===== src/rtl/pwls_channel_reg_writer.sv =====
// pwls_channel_reg_writer
//
// Byte-wide register writer for one PWLS synthesis channel. An 8-entry byte
// map is decoded into the channel parameter fields (octave, mantissa, detune,
// triangle offset, slope, amplitude, channel mode).
//
// Build option PWLS_REG_SHADOW_EN:
//   defined   - writes land in a shadow copy. A write carrying wr_commit_i
//               locks the writer. The next sample_strobe_i then copies the
//               whole shadow to the live outputs and unlocks the writer.
//               Parameters therefore only change on a sample boundary.
//   undefined - writes update the live registers directly. wr_ready_o is
//               tied to 1 and pending_o is tied to 0. No shadow exists.
//
// Handshake: a write is taken on a rising clk edge exactly when
// wr_valid_i && wr_ready_o. The requester keeps wr_valid_i and its
// address/data stable until that edge. wr_ready_o depends only on the
// registered state, never on wr_valid_i.
//
// All parameter outputs come straight from flops. There is no combinational
// path from the wr_* inputs to any parameter output.

module pwls_channel_reg_writer #(
  parameter int CHANNEL_MODE_BITS = 3
) (
  input  logic                         clk,
  input  logic                         rst_n,
  input  logic                         wr_valid_i,
  output logic                         wr_ready_o,
  input  logic [2:0]                   wr_addr_i,
  input  logic [7:0]                   wr_data_i,
  input  logic                         wr_commit_i,
  input  logic                         sample_strobe_i,
  output logic [2:0]                   octave_o,
  output logic [9:0]                   mantissa_o,
  output logic [2:0]                   detune_exp_o,
  output logic signed [11:0]           tri_offset_o,
  output logic [3:0]                   slope_exp_o,
  output logic [8:0]                   slope_offset_o,
  output logic [9:0]                   amp_o,
  output logic [CHANNEL_MODE_BITS-1:0] channel_mode_o,
  output logic                         pending_o
);

  typedef struct packed {
    logic [2:0]                   octave;
    logic [9:0]                   mantissa;
    logic [2:0]                   detune_exp;
    logic [11:0]                  tri_offset;
    logic [3:0]                   slope_exp;
    logic [8:0]                   slope_offset;
    logic [9:0]                   amp;
    logic [CHANNEL_MODE_BITS-1:0] channel_mode;
  } params_t;

  // Merge one byte into a parameter set. Only the bits mapped by the
  // addressed byte change. Unmapped data bits are dropped.
  function automatic params_t apply_write(input params_t cur,
                                          input logic [2:0] addr,
                                          input logic [7:0] data);
    params_t nxt;
    nxt = cur;
    case (addr)
      3'd0: nxt.mantissa[7:0] = data;
      3'd1: begin
        nxt.detune_exp    = data[7:5];
        nxt.octave        = data[4:2];
        nxt.mantissa[9:8] = data[1:0];
      end
      3'd2: nxt.tri_offset[7:0] = data;
      3'd3: begin
        nxt.slope_exp        = data[7:4];
        nxt.tri_offset[11:8] = data[3:0];
      end
      3'd4: nxt.slope_offset[7:0] = data;
      3'd5: begin
        nxt.channel_mode    = data[CHANNEL_MODE_BITS:1];
        nxt.slope_offset[8] = data[0];
      end
      3'd6: nxt.amp[7:0] = data;
      3'd7: nxt.amp[9:8] = data[1:0];
    endcase
    return nxt;
  endfunction

  params_t live_q, live_d;
  logic    wr_accept;

`ifdef PWLS_REG_SHADOW_EN

  // OPEN: writes go to the shadow. LOCKED: a commit is waiting for the next
  // sample strobe, and new writes are held off. pending_o shows the state.
  typedef enum logic {
    ST_OPEN   = 1'b0,
    ST_LOCKED = 1'b1
  } state_t;

  state_t  state_q, state_d;
  params_t shadow_q, shadow_d;

  // Next-state logic, the shadow merge, and the strobe-timed copy to live.
  always_comb begin
    state_d    = state_q;
    shadow_d   = shadow_q;
    live_d     = live_q;
    wr_ready_o = (state_q == ST_OPEN);
    pending_o  = (state_q == ST_LOCKED);
    wr_accept  = wr_valid_i && wr_ready_o;
    case (state_q)
      ST_OPEN: begin
        // A strobe seen while OPEN does nothing. A commit in the same cycle
        // therefore waits for the following strobe.
        if (wr_accept) begin
          shadow_d = apply_write(shadow_q, wr_addr_i, wr_data_i);
          if (wr_commit_i) begin
            state_d = ST_LOCKED;
          end
        end
      end
      ST_LOCKED: begin
        if (sample_strobe_i) begin
          live_d  = shadow_q;
          state_d = ST_OPEN;
        end
      end
      default: state_d = ST_OPEN;
    endcase
  end

  // State, shadow and live registers. Reset clears all of them, which also
  // drops any uncommitted shadow contents.
  always_ff @(posedge clk or negedge rst_n) begin
    if (!rst_n) begin
      state_q  <= ST_OPEN;
      shadow_q <= '0;
      live_q   <= '0;
    end else begin
      state_q  <= state_d;
      shadow_q <= shadow_d;
      live_q   <= live_d;
    end
  end

`else

  logic unused_ctrl;

  assign wr_ready_o  = 1'b1;
  assign pending_o   = 1'b0;
  assign wr_accept   = wr_valid_i;
  assign unused_ctrl = wr_commit_i ^ sample_strobe_i;

  // Direct mode: each accepted write is merged into the live set at once.
  always_comb begin
    live_d = live_q;
    if (wr_accept) begin
      live_d = apply_write(live_q, wr_addr_i, wr_data_i);
    end
  end

  // Live parameter registers.
  always_ff @(posedge clk or negedge rst_n) begin
    if (!rst_n) begin
      live_q <= '0;
    end else begin
      live_q <= live_d;
    end
  end

`endif

  assign octave_o       = live_q.octave;
  assign mantissa_o     = live_q.mantissa;
  assign detune_exp_o   = live_q.detune_exp;
  assign tri_offset_o   = live_q.tri_offset;
  assign slope_exp_o    = live_q.slope_exp;
  assign slope_offset_o = live_q.slope_offset;
  assign amp_o          = live_q.amp;
  assign channel_mode_o = live_q.channel_mode;

endmodule

===== config.mk =====
export PLATFORM = ihp-sg13g2
export DESIGN_NAME = pwls_channel_reg_writer
export DESIGN_NICKNAME = d
export VERILOG_FILES = /design/src/rtl/pwls_channel_reg_writer.sv
export SDC_FILE = /design/constraint.sdc
export NUM_CORES = 1
export LEC_CHECK = 0
export ABC_AREA = 1
export BUFFER_PORTS_ARGS = -buffer_cell sg13g2_buf_2
export CAP_MARGIN = 0
export CORE_UTILIZATION = 45
export DETAILED_ROUTE_END_ITERATION = 7
export HOLD_SLACK_MARGIN = 0.03
export PLACE_DENSITY_LB_ADDON = 0.05
export SYNTH_ARGS = -nofsm -noshare
export SYNTH_HDL_FRONTEND = slang
export SYNTH_SLANG_ARGS = --single-unit

===== constraint.sdc =====
create_clock -name clk -period 0.8 [get_ports clk]
set_input_delay 0.12 -clock clk [delete_from_list [all_inputs] [get_ports clk]]
set_output_delay 0.12 -clock clk [all_outputs]
set_load 0.02 [all_outputs]

**Word-level counts from Yosys, hierarchy flattened**

Cells that the tools add are included.

- Bits in registers: 54
- Input bits: 16
- Output and inout port bits: 56
- Word-level logic and storage cells: 28

- Eq/ne operators: 7
- Reductions and logical operators: 9

Operator list:

| kind | count |
|---|---|
| AND reduction 2 bit | 8 |
| == test 3 bit, second input constant | 4 |
| == test 3 x 2 -> 1 bit, second input constant | 2 |
| == test 3 x 1 -> 1 bit, second input constant | 1 |
| logical NOT 3 bit | 1 |

**Depth between registers and ports, before layout**

- Depth after elaboration: 2
- Depth in mapped cells: 6
- Gate-level depth less buffers: 5

**Worst setup path after synthesis**

Ideal clock, no wire load.

- Path kind: input-to-reg
- From: input port wr_valid_i
- To: register live_q, in the netlist mantissa_o[0]
- Setup time: 119 ps
- Arrival time: 513 ps
- Data required time: 681 ps
- Setup slack: 168 ps
- Stages on the path: 6
- Buffers on the path: 2
- Cells stage by stage: inv_1 -> nor2_1 -> buf_4 -> buf_8 -> nand3_1 -> nand2_1

- Longest elaborated chain between the ends: 1

Ends and longest elaborated chain:

| element | RTL line | text |
|---|---|---|
| start, declared | 28 | `input logic wr_valid_i,` |
| AND reduction 2 bit (no line) | -- |  |
| end signal, assigned | 166 | `live_q <= live_d;` |
| end, declared | 86 | `params_t live_q, live_d;` |

Every way passes these cells.
A chain may end at the register's enable or synchronous reset.

**Worst setup path after layout**

- From: register live_q, in the netlist amp_o[4]
- To: output port amp_o[4]

RTL lines:

| element | RTL line | text |
|---|---|---|
| end, declared | 40 | `output logic [9:0] amp_o,` |

No word-level cell between the ends.

==> flow_metrics.tcl <==
set metrics [dict create \
    hold_viol 0 \
    cts_resized 0 \
    gp_congestion 0.490 \
    cts_tree "done" \
    antenna_found_initial 0 \
    syn-cell-area_um2 4260 \
    layout-drive-gt1-share 0.295 \
    cp_slowest_cell "dfrbpq_1" \
    whs_endpoint "amp_o[5]$_DFFE_PN0P_" \
    synth_area_leaders "dfrbpq_1 (62%), nand2_1 (22%), nand3_1 (6.8%), buf_8 (2.2%), nand2_2 (2.0%)" \
    cp.buffers_inverters 1 \
    cpPeakStageDelay_ns 0.21 \
    vias_per_cell 5.26 \
    antenna_left 0 \
    wl_per_cell_um 24.3 \
    yosysUniqueCellTypes 15 \
    cp.required_ns 0.68 \
    path_clk_slew_ns 0.05 \
    synth_cells 251 \
    rrSetupSlack_ns 0.38 \
    critPathLaunchType "register" \
    htreeDepth 3 \
    report.final.slew_viol_count 0 \
    n_antenna_cell 0 \
    postLayoutSetupSlackWorst_ns 0.128 \
    r2r-start "amp_o[4]$_DFFE_PN0P_" \
    powerDensity_nw_per_um2 1250 \
    post-route-period-util 0.840 \
    cts_setup_buffers 0 \
    syn_nets 267 \
    routed_wl_mm 8.64 \
    clk_latency_ns 0.23 \
    nets 372 \
    fanout_violations 0 \
    drt_iter0_drc 61 \
    relSlewSlack 0.922 \
    crit_type "reg -> out" \
    final_util 0.573 \
    grt_max_degree 9 \
    clock_sink_count 54 \
    initial_core_util 0.465 \
    fill_cells 525 \
    io_buffers 67 \
    yosysMostFrequentCell "nand2_1" \
    fmax_ghz 1.49 \
    setup_violations 0 \
    dr.pass1.iters 4 \
    ios 72 \
    endpoint_kind "primary output" \
    drc 0 \
    grt_use_total 0.0722 \
    r2r-end "amp_o[4]$_DFFE_PN0P_" \
    place_ws_ns -0.0813 \
    cts_inserted_buffers 9 \
    grt_pass1_vias 2060 \
    fin_crit_ns 0.672 \
    synth_top_area_share 0.621 \
    postSynthAreaPerCell_um2 17.0 \
    ys_seq_area_frac 0.621 \
    fp-row-count 25 \
    rsz0062_at_grt "no" \
    cts_hold_buf 0 \
    ir_worst_vdd_mv 10.6 \
    holdPathStages 3 \
    status "finished clean" \
    leakagePower_nw 269 \
    cts.path.max_buffers 2 \
    vias 1871 \
    dieArea_um2 17500 \
    fin_worst_skew_ns 0 \
    overflow 0 \
    cp_top_family "flip-flops" \
    nWellTaps 0 \
    r2r_cells 2 \
    path_max_fanout 2 \
    max-cap-violations 0 \
    grt_pass1_wl_mm 13.6 \
    die-height_um 132 \
    synth-warning-count 1 \
    arrival_ns 0.55 \
    worst_slew_pin_slew_ns 0.197 \
    synth_flop_cell "dfrbpq_1" \
    ys_seq_elements 54 \
    yosysTopAreaCell "dfrbpq_1" \
    min_from "wr_data_i[5]" \
    cp_cell_sequence "buf_2" \
    hold_path.class "in -> reg" \
    dp_hpwl_mm 6.53 \
    cts-root-buf "buf_4" \
    dieWidth_um 132 \
    synthTopCellsByCount "nand2_1 (128), dfrbpq_1 (54), nand3_1 (32)" \
    core_um2 9160 \
    area_growth_pct 23.2 \
]
==> flip-flops by register name, indices dropped and copies added (netlist names) <==
name,flops
tri_offset_o,12
amp_o,10
mantissa_o,10
slope_offset_o,9
slope_exp_o,4
channel_mode_o,3
detune_exp_o,3
octave_o,3
==> cells by family (layout without fill, tap and decap cells) <==
family / after synthesis / after routing / share of synthesized area
flip-flops: 54 / 54 / 0.621
buffers and inverters: 13 / 118 / 0.0396
AND/OR/NAND/NOR: 182 / 182 / 0.336
other: 2 / 2 / 0.00341
==> stage by stage <==
stage / total power [mW] / setup TNS, ns / instance area [um2] / std cells / hold WS (ns)
4_1_cts: 6.63 / 0 / 5250 / 356 / 0.112
3_3_place_gp: 5.62 / -2.30 / 5110 / 345 / 0.275
5_1_grt: 6.84 / 0 / 5250 / 356 / 0.109
3_5_place_dp: 5.64 / -2.21 / 5110 / 345 / 0.277
2_1_floorplan: 5.03 / 0 / 4260 / 251 / 0.217
6_report: 6.55 / 0 / 5250 / 356 / 0.113
==> final cells by class <==
class | instances | area (um2) | area share
Sequential cell | 54 | 2650 | 0.504
Multi-Input combinational cell | 182 | 1430 | 0.272
Timing Repair Buffer | 101 | 971 | 0.185
Clock buffer | 9 | 131 | 0.0249
Inverter | 6 | 45.4 | 0.00864
Tie cell | 2 | 14.5 | 0.00277
Clock inverter | 2 | 10.9 | 0.00207
==> cells in the final DEF (no fill, tap or decap) <==
cell type,netlist,routed
nand2_1,128,128
buf_2,0,73
dfrbpq_1,54,54
nand3_1,32,32
buf_1,2,21
buf_4,1,10
nand2_2,8,8
nor2_1,7,7
buf_8,4,6
inv_1,3,5
nor2_2,5,5
inv_4,2,2
nor3_1,2,2
inv_2,1,1
tielo,1,1
tiehi,1,1
==> tightest hold or removal path, delay by kind of cell <==
| kind | cells | cell delay (ns) |
|---|---|---|
| AND/OR/NAND/NOR | 2 | 0.09 |
| buffers and inverters | 1 | 0.10 |
==> worst max-delay path by stage <==
stage / from / to / cells after the start
4_1_cts: amp_o[4]$_DFFE_PN0P_ / amp_o[4] / 1
3_5_place_dp: wr_valid_i / tri_offset_o[6]$_DFFE_PN0P_ / 7
6_report: amp_o[4]$_DFFE_PN0P_ / amp_o[4] / 1
3_3_place_gp: wr_valid_i / tri_offset_o[4]$_DFFE_PN0P_ / 7
2_1_floorplan: wr_valid_i / mantissa_o[0]$_DFFE_PN0P_ / 6
5_1_grt: tri_offset_o[6]$_DFFE_PN0P_ / tri_offset_o[6] / 1
==> where the power goes <==
part	total, mW	internal, mW	switching [mW]
Sequential	4.43	4.27	0.156
Clock	0.990	0.423	0.567
Combinational	1.13	0.455	0.678
==> routing by layer <==
| metal | wire length (um) | part of all wire | up-vias | global-route usage |
|---|---|---|---|---|
| Metal1 | - | - | 1037 | - |
| Metal2 | 4500 | 0.52 | 811 | 0.179 |
| Metal3 | 3950 | 0.46 | 23 | 0.117 |
| Metal4 | 196 | 0.023 | 0 | 0 |
| Metal5 | 0 | 0 | - | 0 |
Power figures use the tool's default switching activity.
